**config.mk**
```make
export PLATFORM = asap7
export DESIGN_NAME = t_ff_bank_flat
export DESIGN_NICKNAME = d
export VERILOG_FILES = /design/src/rtl/t_ff_bank_if.sv /design/src/rtl/t_ff_bank.sv /design/src/flat_wrapper.sv
export SDC_FILE = /design/constraint.sdc
export NUM_CORES = 1
export LEC_CHECK = 0
export BUFFER_PORTS_ARGS = -buffer_cell BUFx2_ASAP7_75t_R
export CELL_PAD_IN_SITES_DETAIL_PLACEMENT = 1
export CELL_PAD_IN_SITES_GLOBAL_PLACEMENT = 1
export CORE_MARGIN = 1
export CORE_UTILIZATION = 42
export CORNER = TC
export CTS_CLUSTER_SIZE = 20
export DETAILED_ROUTE_END_ITERATION = 12
export PLACE_DENSITY = 0.91
export SLEW_MARGIN = 20
export SYNTH_ARGS = -nofsm -noshare
export SYNTH_HDL_FRONTEND = slang
export SYNTH_SLANG_ARGS = --single-unit
export TNS_END_PERCENT = 1
```
**constraint.sdc**
```tcl
# times in ps, capacitances in fF
create_clock -name clk -period 490 [get_ports clk]
set_clock_uncertainty 20 [all_clocks]
set_input_delay 98 -clock clk [delete_from_list [all_inputs] [get_ports clk]]
set_output_delay 98 -clock clk [all_outputs]
set_load 1 [all_outputs]
```
**src/rtl/t_ff_bank_if.sv**
```systemverilog
// t_ff_bank bus: control, data and status of a T flip-flop bank.
// Master drives En/Mode/T/D; slave returns Q/Q_bar/Changed/Tc.
interface t_ff_bank_if #(
  parameter int WIDTH = 8
);
  logic             En;
  logic [1:0]       Mode;
  logic [WIDTH-1:0] T;
  logic [WIDTH-1:0] D;
  logic [WIDTH-1:0] Q;
  logic [WIDTH-1:0] Q_bar;
  logic             Changed;
  logic             Tc;

  modport master (
    output En,
    output Mode,
    output T,
    output D,
    input  Q,
    input  Q_bar,
    input  Changed,
    input  Tc
  );

  modport slave (
    input  En,
    input  Mode,
    input  T,
    input  D,
    output Q,
    output Q_bar,
    output Changed,
    output Tc
  );
endinterface

```
**src/rtl/t_ff_bank.sv**
```systemverilog
// WIDTH-bit bank of edge-triggered T flip-flops.
// Modes: toggle, up-count from T cells, parallel load, masked clear.
module t_ff_bank #(
  parameter int             WIDTH     = 8,
  parameter logic [WIDTH-1:0] RESET_VAL = '0
) (
  input logic        clk,
  input logic        rst,
  t_ff_bank_if.slave bus
);

  typedef enum logic [1:0] {
    MODE_TOGGLE = 2'b00,
    MODE_COUNT  = 2'b01,
    MODE_LOAD   = 2'b10,
    MODE_CLEAR  = 2'b11
  } mode_e;

  mode_e            mode;
  logic [WIDTH-1:0] q_q;
  logic [WIDTH-1:0] q_d;
  logic [WIDTH-1:0] cnt_tog;
  logic             changed_q;
  logic             changed_d;

  assign mode = mode_e'(bus.Mode);

  // Count-mode T inputs: each cell toggles when all lower cells are 1
  always_comb begin
    cnt_tog    = '0;
    cnt_tog[0] = bus.T[0];
    for (int i = 1; i < WIDTH; i++) begin
      cnt_tog[i] = cnt_tog[i-1] & q_q[i-1];
    end
  end

  // Next state by mode; mode/T/D are only looked at when enabled
  always_comb begin
    q_d       = q_q;
    changed_d = 1'b0;
    if (bus.En) begin
      case (mode)
        MODE_TOGGLE: q_d = q_q ^ bus.T;
        MODE_COUNT:  q_d = q_q ^ cnt_tog;
        MODE_LOAD:   q_d = bus.D;
        MODE_CLEAR:  q_d = q_q & ~bus.T;
        default:     q_d = q_q;
      endcase
      changed_d = (q_d != q_q);
    end
  end

  // State register with synchronous reset taking priority
  always_ff @(posedge clk) begin
    if (rst) begin
      q_q       <= RESET_VAL;
      changed_q <= 1'b0;
    end else begin
      q_q       <= q_d;
      changed_q <= changed_d;
    end
  end

  assign bus.Q       = q_q;
  assign bus.Q_bar   = ~q_q;
  assign bus.Changed = changed_q;
  assign bus.Tc      = (mode == MODE_COUNT) & bus.En
                     & bus.T[0] & (&q_q);

endmodule

```
**src/flat_wrapper.sv**
```systemverilog
// flat-port wrapper written by rule: the top's interface ports become plain ports
module t_ff_bank_flat 
#(
  parameter int             WIDTH     = 8,
  parameter logic [WIDTH-1:0] RESET_VAL = '0
)
  (clk, rst, bus_En, bus_Mode, bus_T, bus_D, bus_Q, bus_Q_bar, bus_Changed, bus_Tc);
  t_ff_bank_if #(.WIDTH(WIDTH)) bus_i ();
  input logic clk;
  input logic rst;
  input wire logic [$bits(bus_i.En)-1:0] bus_En;
  input wire logic [$bits(bus_i.Mode)-1:0] bus_Mode;
  input wire logic [$bits(bus_i.T)-1:0] bus_T;
  input wire logic [$bits(bus_i.D)-1:0] bus_D;
  output wire logic [$bits(bus_i.Q)-1:0] bus_Q;
  output wire logic [$bits(bus_i.Q_bar)-1:0] bus_Q_bar;
  output wire logic [$bits(bus_i.Changed)-1:0] bus_Changed;
  output wire logic [$bits(bus_i.Tc)-1:0] bus_Tc;
  assign bus_i.En = bus_En;
  assign bus_i.Mode = bus_Mode;
  assign bus_i.T = bus_T;
  assign bus_i.D = bus_D;
  assign bus_Q = bus_i.Q;
  assign bus_Q_bar = bus_i.Q_bar;
  assign bus_Changed = bus_i.Changed;
  assign bus_Tc = bus_i.Tc;
  t_ff_bank #(.WIDTH(WIDTH), .RESET_VAL(RESET_VAL)) u_core (.clk(clk), .rst(rst), .bus(bus_i));
endmodule
```
==> out/results.ini, run 1 <==
[run_status]
outcome=finished, final reports clean

[timing]
tightest_slew_ps=77.08
period_share=0.8052
whs_ps=49.90
setup_violations=0
slew_viol_final=0
fin_tns_setup_ps=0
slew_headroom=0.7591
fmax_mhz=2534
rsz0062_at_grt=no
hold_viol=0
timing.final.ws_setup_ps=95.44
fin_crit_ps=394.6

[grt]
grt_usage=0.07579
grt_overflow=0
grt_pass1_vias=1561
grt_pass1_wl_microns=663
grt_start_max_net_pins=31

[worst_setup_path]
path_class=in -> out
crit_fanout=14
arrival_ps=277
reg2reg_depth=6
critPathLaunchType=primary input
endpoint_kind=primary output
required_ps=372

[placed_design]
dp_slack_ps=95.91
dp_cells=222
portBuffers=38
gp_congestion=0.4874
place_hpwl_microns=325.2

[power]
power_density_nw_per_um2=3742
p_seq_frac=0.355
clkPwrFrac=0.220
swShare=0.3495
p_sw_mw=0.02598
combPwrFrac=0.425
leakagePower_nw=15.80
intPower_mw=0.04832
ir_worst_vdd_v=0.001054

[clock_network]
cts_buffers=3
postCtsSetupBuffers=0
path_clk_slew_ps=19
cts.sinks=9
cts_buffer_depth=2
cts_max_level=1
cts_tree=built
clk_latency_ps=39
cts-root-buf=BUFx2
cts_resized=0
cts_hold_buf=0

[min_path]
min_path_cells=1
hold_path.class=reg -> reg

[yosys]
synthFlopType=DFFHQNx1
seq_area_frac_synth=0.1616
async_flop_share=0
synth_cells=149
syn_nets=170
synth-seq-cells=9
yosysUniqueCellTypes=28
yosysWarnings=1
avgSynthCellArea_sq_um=0.1090
netlist_area_sq_um=16.24

[finish]
layout_common_cells=42 x BUFx2, 19 x INVx1, 14 x OA211x2
mostFrequentLayoutCell=BUFx2
nets=204
antenna_cells=0
stdcell_count=226
syn_to_final_growth_pct=22.26
layout-drive-gt1-share=0.4615

[route]
wirelength_m2_microns=136
dr_wl_m4_microns=30
drc=0
drt-total-wl_microns=402
via_count=1503
first_pass_iters=3
viasPerCell=6.650
routedWlPerCell_microns=1.779
wl_m3_microns=215
postRouteAntennaNets=0
drt_iter0_drc=30

[floorplan]
ioPinCount=39
initial_utilization=0.4442
core_area_sq_um=36.57
die_y_microns=8.218
die_x_microns=8.218
die_area_sq_um=67.54
std_cell_rows=22

[run]
drv_cap=0

[through the flow]
step | area (sq um) | utilization | power (mW)
finish | 19.86 | 0.5431 | 0.07432
global route | 19.86 | 0.5431 | 0.07699
CTS | 19.86 | 0.5431 | 0.07458
detailed placement | 19.57 | 0.5351 | 0.05879
global placement | 19.57 | 0.5351 | 0.05805
floorplan | 16.24 | - | 0.05066
[state kept, by name (all words and copies together) (netlist names)]
signal	flops
u_core.bus.Q	8
u_core.bus.Changed	1
[kinds of logic after synthesis]
kind of cell,Yosys count,synth area share
AOI/OAI and AO/OA,53,0.3923
xor gates and xnor gates,4,0.03950
buffers and inverters,31,0.1122
DFF,9,0.1616
and+or+nand+nor,52,0.2944
[per-layer routing]
metal	part of all wire	global-route usage
M7	0	0
M6	0	0
M5	0.047	0.02191
M4	0.075	0.03010
M3	0.53	0.1673
M2	0.34	0.1474
[cells in the mapped netlist (all sizes together), types with 4 or more instances]
cell,count,share of area
AND2,9,0.052
AND3,10,0.054
AO21,9,0.048
AO32,6,0.043
BUF,12,0.061
DFFHQN,9,0.16
INV,19,0.051
NAND2,11,0.059
NOR2,5,0.027
OA21,6,0.038
OA211,14,0.10
OAI21,5,0.036
OR3,9,0.048
OR4,5,0.031
XNOR2,4,0.039
[worst max-delay path: stages]
cell and delay (ps):
BUFx2 33, INVx1 19, OR4x1 49, NOR3x1 25
AND3x1 29, BUFx2 20
[power groups by stage]
stage,registers (mW),clock network [mW],logic (mW)
final,0.0264,0.0163,0.0316
after detailed placement,0.0271,0,0.0317
after global placement,0.0271,0,0.0310
after CTS,0.0264,0.0164,0.0318
after global routing,0.0265,0.0173,0.0331
after floorplan,0.0261,0,0.0245
[path summary, 6_finish.rpt]
check	startpoint	end	slack, ps
max	bus_Mode[0]	bus_Tc	95
min	u_core.bus.Q[7]$_SDFFE_PP0P_	u_core.bus.Q[7]$_SDFFE_PP0P_	50
max reg2reg	u_core.bus.Q[3]$_SDFFE_PP0P_	u_core.bus.Q[5]$_SDFFE_PP0P_	190
min reg2reg	u_core.bus.Q[7]$_SDFFE_PP0P_	u_core.bus.Q[7]$_SDFFE_PP0P_	50
[cell type report]
| cell class | count | area [sq um] |
|---|---|---|
| Multi-Input combinational cell | 109 | 11.80 |
| Sequential cell | 9 | 2.624 |
| Tap cell | 44 | 1.283 |
| Clock buffer | 4 | 0.2916 |
| Fill cell | 299 | 16.71 |
| Inverter | 19 | 0.8311 |
| Timing Repair Buffer | 41 | 3.033 |
Power figures use the tool's default switching activity.
==> run 2, diff against run 1 <==
--- a/config.mk
+++ b/config.mk
@@ -5,15 +5,16 @@
 export SDC_FILE = /design/constraint.sdc
 export NUM_CORES = 1
 export LEC_CHECK = 0
+export ABC_AREA = 1
 export BUFFER_PORTS_ARGS = -buffer_cell BUFx2_ASAP7_75t_R
 export CELL_PAD_IN_SITES_DETAIL_PLACEMENT = 1
 export CELL_PAD_IN_SITES_GLOBAL_PLACEMENT = 1
 export CORE_MARGIN = 1
-export CORE_UTILIZATION = 42
+export CORE_UTILIZATION = 40
 export CORNER = TC
 export CTS_CLUSTER_SIZE = 20
 export DETAILED_ROUTE_END_ITERATION = 12
-export PLACE_DENSITY = 0.91
+export PLACE_DENSITY = 0.86
 export SLEW_MARGIN = 20
 export SYNTH_ARGS = -nofsm -noshare
 export SYNTH_HDL_FRONTEND = slang
==> constraint.sdc (replaced) <==
# times in ps, capacitances in fF
create_clock -name clk -period 389 [get_ports clk]
set_clock_uncertainty 20 [all_clocks]
set_input_delay 77.8 -clock clk [delete_from_list [all_inputs] [get_ports clk]]
set_output_delay 77.8 -clock clk [all_outputs]
set_load 1 [all_outputs]
==> out/results.ini, run 2 <==
[worst_setup_path]
endpoint_kind=primary output
cpMaxStageDelayCell=DFFHQNx1
required_ps=291  ; -81 ps
critPathMaxStageDelay_ps=90  ; +41 ps
crit_fanout=7  ; -7
critPathLaunchType=register
cp_cell_sequence=INVx4 > NAND2x1 > NOR2x2 > NAND3x2 > INVx2 > AND4x1 > BUFx2
arrival_ps=267  ; -10 ps
path_class=reg -> out

[clock_network]
cts_buffers=3  ; unchanged
cts_max_level=1  ; unchanged
cts_resized=0  ; unchanged
cts_buffer_depth=2  ; unchanged
clk_latency_ps=39  ; about the same
cts_tree=built
path_clk_slew_ps=20  ; about the same
cts-root-buf=BUFx2
postCtsSetupBuffers=0  ; unchanged
cts_hold_buf=0  ; unchanged
cts.sinks=9  ; unchanged

[floorplan]
std_cell_rows=24  ; +9.1%
ioPinCount=39  ; unchanged
die_x_microns=8.627  ; +5.0%
die_y_microns=8.627  ; +5.0%
initial_utilization=0.4115  ; -0.03262
core_area_sq_um=42.69  ; +17%
die_area_sq_um=74.43  ; +10%

[timing]
rsz0062_at_grt=no
slew_headroom=0.7065  ; -0.05268
hold_viol=0  ; unchanged
tightest_slew_ps=93.93  ; +16.86 ps
period_share=0.9369
timing.final.ws_setup_ps=24.56  ; -70.89 ps
fin_crit_ps=364.4
setup_violations=0  ; unchanged
slew_viol_final=0  ; unchanged
fin_tns_setup_ps=0  ; unchanged
fmax_mhz=2744

[grt]
grt_pass1_wl_microns=688  ; +3.8%
grt_usage=0.07213  ; -0.003666
gr-max-usage-layer=M3
grt_overflow=0  ; unchanged
use_m2=0.1436  ; -0.003813
use_m3=0.1552  ; -0.01210
grt_pass1_vias=1501  ; -3.8%
use_m4=0.01524  ; -0.01486
grt_start_max_net_pins=12  ; -61%

[run]
drv_cap=0  ; unchanged

[yosys]
netlist_top_cells_area=AOI21x1 18%, DFFHQNx1 15%, NAND2x1 9.0%
netlist_area_sq_um=17.57  ; +8.2%
avgSynthCellArea_sq_um=0.1141  ; +4.7%
synth_cells=154  ; +3.4%
synth-seq-cells=9  ; unchanged
synth_common_cells=27 x AOI21x1, 21 x INVx1, 18 x NAND2x1
yosysUniqueCellTypes=28  ; unchanged
syn_nets=175  ; +2.9%
seq_area_frac_synth=0.1494  ; -0.01220
synthFlopType=DFFHQNx1
yosysWarnings=1  ; unchanged
synth_top_area_frac=0.1793  ; +0.01767
yosys.area.top_type=AOI21x1
async_flop_share=0  ; unchanged
synth_most_common_cell=AOI21x1

[placed_design]
dp_slack_ps=26.73  ; -69.19 ps
portBuffers=38  ; unchanged
gp_congestion=0.4826  ; -0.98%
place_hpwl_microns=355  ; +9.2%

[route]
routedWlPerCell_microns=1.767  ; -0.66%
via_count=1429  ; -4.9%
drc=0  ; unchanged
first_pass_iters=2  ; -1
drt-total-wl_microns=417  ; +3.7%
viasPerCell=6.055  ; -9.0%
postRouteAntennaNets=0  ; unchanged
drt_iter0_drc=42  ; +40%

[finish]
nets=210  ; +2.9%
syn_to_final_growth_pct=19.83
largest_reg_flops=8  ; unchanged
layout_common_cells=42 x BUFx2, 27 x AOI21x1, 21 x INVx1
mostFrequentLayoutCell=BUFx2
antenna_cells=0  ; unchanged
layout-drive-gt1-share=0.3830  ; -0.07856

[run_status]
outcome=finished, final reports clean

[power]
ir_worst_vdd_v=0.0009075  ; -14%
leakagePower_nw=14.72  ; -6.8%
power_density_nw_per_um2=4933  ; +32%

[min_path]
hold_path.class=in -> reg

==> run 2: cell count changes after synthesis, sizes merged, moves of 8 or more <==
cell / previous run / this run
NAND2: 11 / 19
INV: 19 / 31
OR3: 9 / 0
AOI21: 3 / 27
AND2: 9 / 1
OA211: 14 / 0
AND3: 10 / 2
==> run 2: final cells by class <==
cell class	count	area [sq um]
fill	333	21.64
multi-input combinational	104	12.23
timing repair buffer	40	2.945
sequential	9	2.624
inverter	31	1.560
tap	48	1.400
clock buffer	4	0.2916
==> run 2: path summary, 6_finish.rpt <==
kind	from	to	slack, ps	depth (start not counted)
worst max-delay path	u_core.bus.Q[1]$_SDFFE_PP0P_	bus_Tc	25	7
worst min-delay path	bus_En	u_core.bus.Q[3]$_SDFFE_PP0P_	45	2
worst max register to register	u_core.bus.Q[1]$_SDFFE_PP0P_	u_core.bus.Changed$_SDFF_PP0_	57	9
worst min register to register	u_core.bus.Q[7]$_SDFFE_PP0P_	u_core.bus.Q[7]$_SDFFE_PP0P_	67	2
==> run 2: critical path: cells and delay by family, from the launching register on <==
family                 cells  cell delay (ps)
DFF                        1               90
and+or+nand+nor            4               79
buffers and inverters      3               55
==> run 2: layer usage <==
| metal | up-vias | part of all wire | wire (microns) |
|---|---|---|---|
| M2 | 762 | 0.35 | 148 |
| M3 | 76 | 0.51 | 212 |
| M6 | 0 | 0 | 0 |
| M4 | 27 | 0.067 | 28 |
| M1 | 564 | - | - |
| M5 | 0 | 0.067 | 28 |
| M7 | - | 0 | 0 |
==> run 2: through the flow <==
stage	utilization	cell area [sq um]	hold slack (ps)	cells	power, mW
3_3_place_gp	0.4863	20.76	62.49	232	0.08287
5_1_grt	0.4932	21.05	45.67	236	0.1075
2_1_floorplan	-	17.57	63.72	154	0.07495
6_report	0.4932	21.05	45.37	236	0.1039
3_5_place_dp	0.4863	20.76	67.46	232	0.08422
4_1_cts	0.4932	21.05	45.60	236	0.1041
==> run 2: cells by family after synthesis <==
logic type	count (synthesis)	synth area share
flip-flops	9	0.1494
AND/OR/NAND/NOR	46	0.2954
buffers and inverters	41	0.1544
XOR/XNOR	7	0.06390
AO/OA/AOI/OAI	51	0.3369
==> run 2: power breakdown <==
part	total [mW]	internal, mW	switching (mW)
sequential	0.0350	0.0297	0.00530
combinational	0.0480	0.0214	0.0266
clock	0.0208	0.0104	0.0104
total	0.104	0.0615	0.0424
==> run 3, diff against run 2 <==
--- a/config.mk
+++ b/config.mk
@@ -9,12 +9,11 @@
 export BUFFER_PORTS_ARGS = -buffer_cell BUFx2_ASAP7_75t_R
 export CELL_PAD_IN_SITES_DETAIL_PLACEMENT = 1
 export CELL_PAD_IN_SITES_GLOBAL_PLACEMENT = 1
-export CORE_MARGIN = 1
 export CORE_UTILIZATION = 40
 export CORNER = TC
 export CTS_CLUSTER_SIZE = 20
 export DETAILED_ROUTE_END_ITERATION = 12
-export PLACE_DENSITY = 0.86
+export PLACE_DENSITY = 0.81
 export SLEW_MARGIN = 20
 export SYNTH_ARGS = -nofsm -noshare
 export SYNTH_HDL_FRONTEND = slang
==> out/results.ini, run 3 (synthesis results as in run 2) <==
[finish]
layout-drive-gt1-share=0.3830  ; unchanged
regArea_sq_um=2.624  ; unchanged
antenna_cells=0  ; unchanged
multi_input_area_sq_um=12.23  ; unchanged
final_core_util=0.4932  ; unchanged
mostFrequentLayoutCell=BUFx2
nets=210  ; unchanged
largest_reg_flops=8  ; unchanged
layout_common_cells=42 x BUFx2, 27 x AOI21x1, 21 x INVx1
fillers=336  ; +0.90%
fin_area_sq_um=21.05  ; unchanged
syn_to_final_growth_pct=19.83  ; unchanged

[route]
routedWlPerCell_microns=1.805  ; +2.2%
drt_iter0_drc=11  ; -74%
drt-total-wl_microns=426  ; +2.2%
viasPerCell=6.025  ; -0.49%
via_count=1422  ; -0.49%
drc=0  ; unchanged
first_pass_iters=3  ; +1
postRouteAntennaNets=0  ; unchanged

[placed_design]
dpl_cell_area_sq_um=20.76  ; unchanged
place_hpwl_microns=350.3  ; -1.3%
gp_congestion=0.4845  ; +0.39%
portBuffers=38  ; unchanged

[clock_network]
clk_latency_ps=40  ; about the same
cts_buffer_depth=2  ; unchanged
cts_resized=0  ; unchanged
cts_hold_buf=0  ; unchanged
cts.sinks=9  ; unchanged
cts_tree=built
cts_buffers=3  ; unchanged
cts-root-buf=BUFx2
cts_max_level=1  ; unchanged
postCtsSetupBuffers=0  ; unchanged
path_clk_slew_ps=20  ; about the same

[worst_setup_path]
arrival_ps=266  ; about the same
rrSetupSlack_ps=59  ; +3 ps
endpoint_kind=primary output
crit_buf_inv=3  ; unchanged
path_delay_family=flip-flops
required_ps=291  ; about the same
path_class=reg -> out
critPathLaunchType=register
crit_fanout=7  ; unchanged
critPathMaxStageDelay_ps=89  ; about the same
cp_cell_sequence=INVx4 > NAND2x1 > NOR2x2 > NAND3x2 > INVx2 > AND4x1 > BUFx2
cpMaxStageDelayCell=DFFHQNx1

[power]
ir_worst_vdd_v=0.0008543  ; -5.9%
leakagePower_nw=14.72  ; unchanged
power_density_nw_per_um2=4947  ; +0.28%

[grt]
gr-max-usage-layer=M3
use_m4=0.02395  ; +0.008710
use_m3=0.1569  ; +0.001678
grt_overflow=0  ; unchanged
grt_pass1_wl_microns=705  ; +2.5%
use_m2=0.1458  ; +0.002214
grt_pass1_vias=1432  ; -4.6%
grt_start_max_net_pins=12  ; unchanged
grt_usage=0.07316  ; +0.001033

[run]
drv_cap=0  ; unchanged

[floorplan]
die_x_microns=8.627  ; unchanged
std_cell_rows=24  ; unchanged
initial_utilization=0.4115  ; unchanged
die_area_sq_um=74.43  ; unchanged
die_y_microns=8.627  ; unchanged
core_area_sq_um=42.69  ; unchanged
ioPinCount=39  ; unchanged

[timing]
rsz0062_at_grt=no
setup_violations=0  ; unchanged
fmax_mhz=2750  ; +0.23%
period_share=0.9347  ; -0.002160
tightest_slew_ps=99.87  ; +5.935 ps
fin_tns_setup_ps=0  ; unchanged
slew_headroom=0.6879  ; -0.01855
slew_viol_final=0  ; unchanged
whs_ps=44.49  ; -0.8727 ps
hold_viol=0  ; unchanged
fin_crit_ps=363.6  ; -0.8404 ps

[run_status]
outcome=finished, final reports clean

[min_path]
hold_path.class=in -> reg

[run 3: cell counts in the layout (fill, tap and decap cells not counted)]
Identical to the previous run, type by type.
[run 3: report_power, final]
part	switching (mW)	total (mW)	internal [mW]
clock network	0.0107	0.0211	0.0104
logic	0.0269	0.0483	0.0214
registers	0.00512	0.0348	0.0297
[run 3: cell type report]
cell class / count / area share
Inverter: 31 / 0.07410
Clock buffer: 4 / 0.01385
Sequential cell: 9 / 0.1247
Tap cell: 48 / 0.06648
Multi-Input combinational cell: 104 / 0.5810
Timing Repair Buffer: 40 / 0.1399
[run 3: worst paths after layout]
| check | from | endpoint | cells past startpoint |
|---|---|---|---|
| min | rst | u_core.bus.Q[1]$_SDFFE_PP0P_ | 2 |
| max | u_core.bus.Q[1]$_SDFFE_PP0P_ | bus_Tc | 7 |
| max reg2reg | u_core.bus.Q[1]$_SDFFE_PP0P_ | u_core.bus.Changed$_SDFF_PP0_ | 9 |
| min reg2reg | u_core.bus.Q[7]$_SDFFE_PP0P_ | u_core.bus.Q[7]$_SDFFE_PP0P_ | 2 |
[run 3: layer usage]
metal	wire (microns)	vias to the layer above
M4	31	29
M7	0	-
M3	220	70
M5	20	0
M6	0	0
M2	154	758
M1	-	565
[run 3: per-stage QoR]
stage / setup slack (ps) / instances / power [mW]
4_1_cts: 25.01 / 236 / 0.1047
5_1_grt: 15.30 / 236 / 0.1080
2_1_floorplan: 78.46 / 154 / 0.07495
3_3_place_gp: 33.88 / 232 / 0.08329
6_report: 25.40 / 236 / 0.1041
3_5_place_dp: 29.70 / 232 / 0.08417
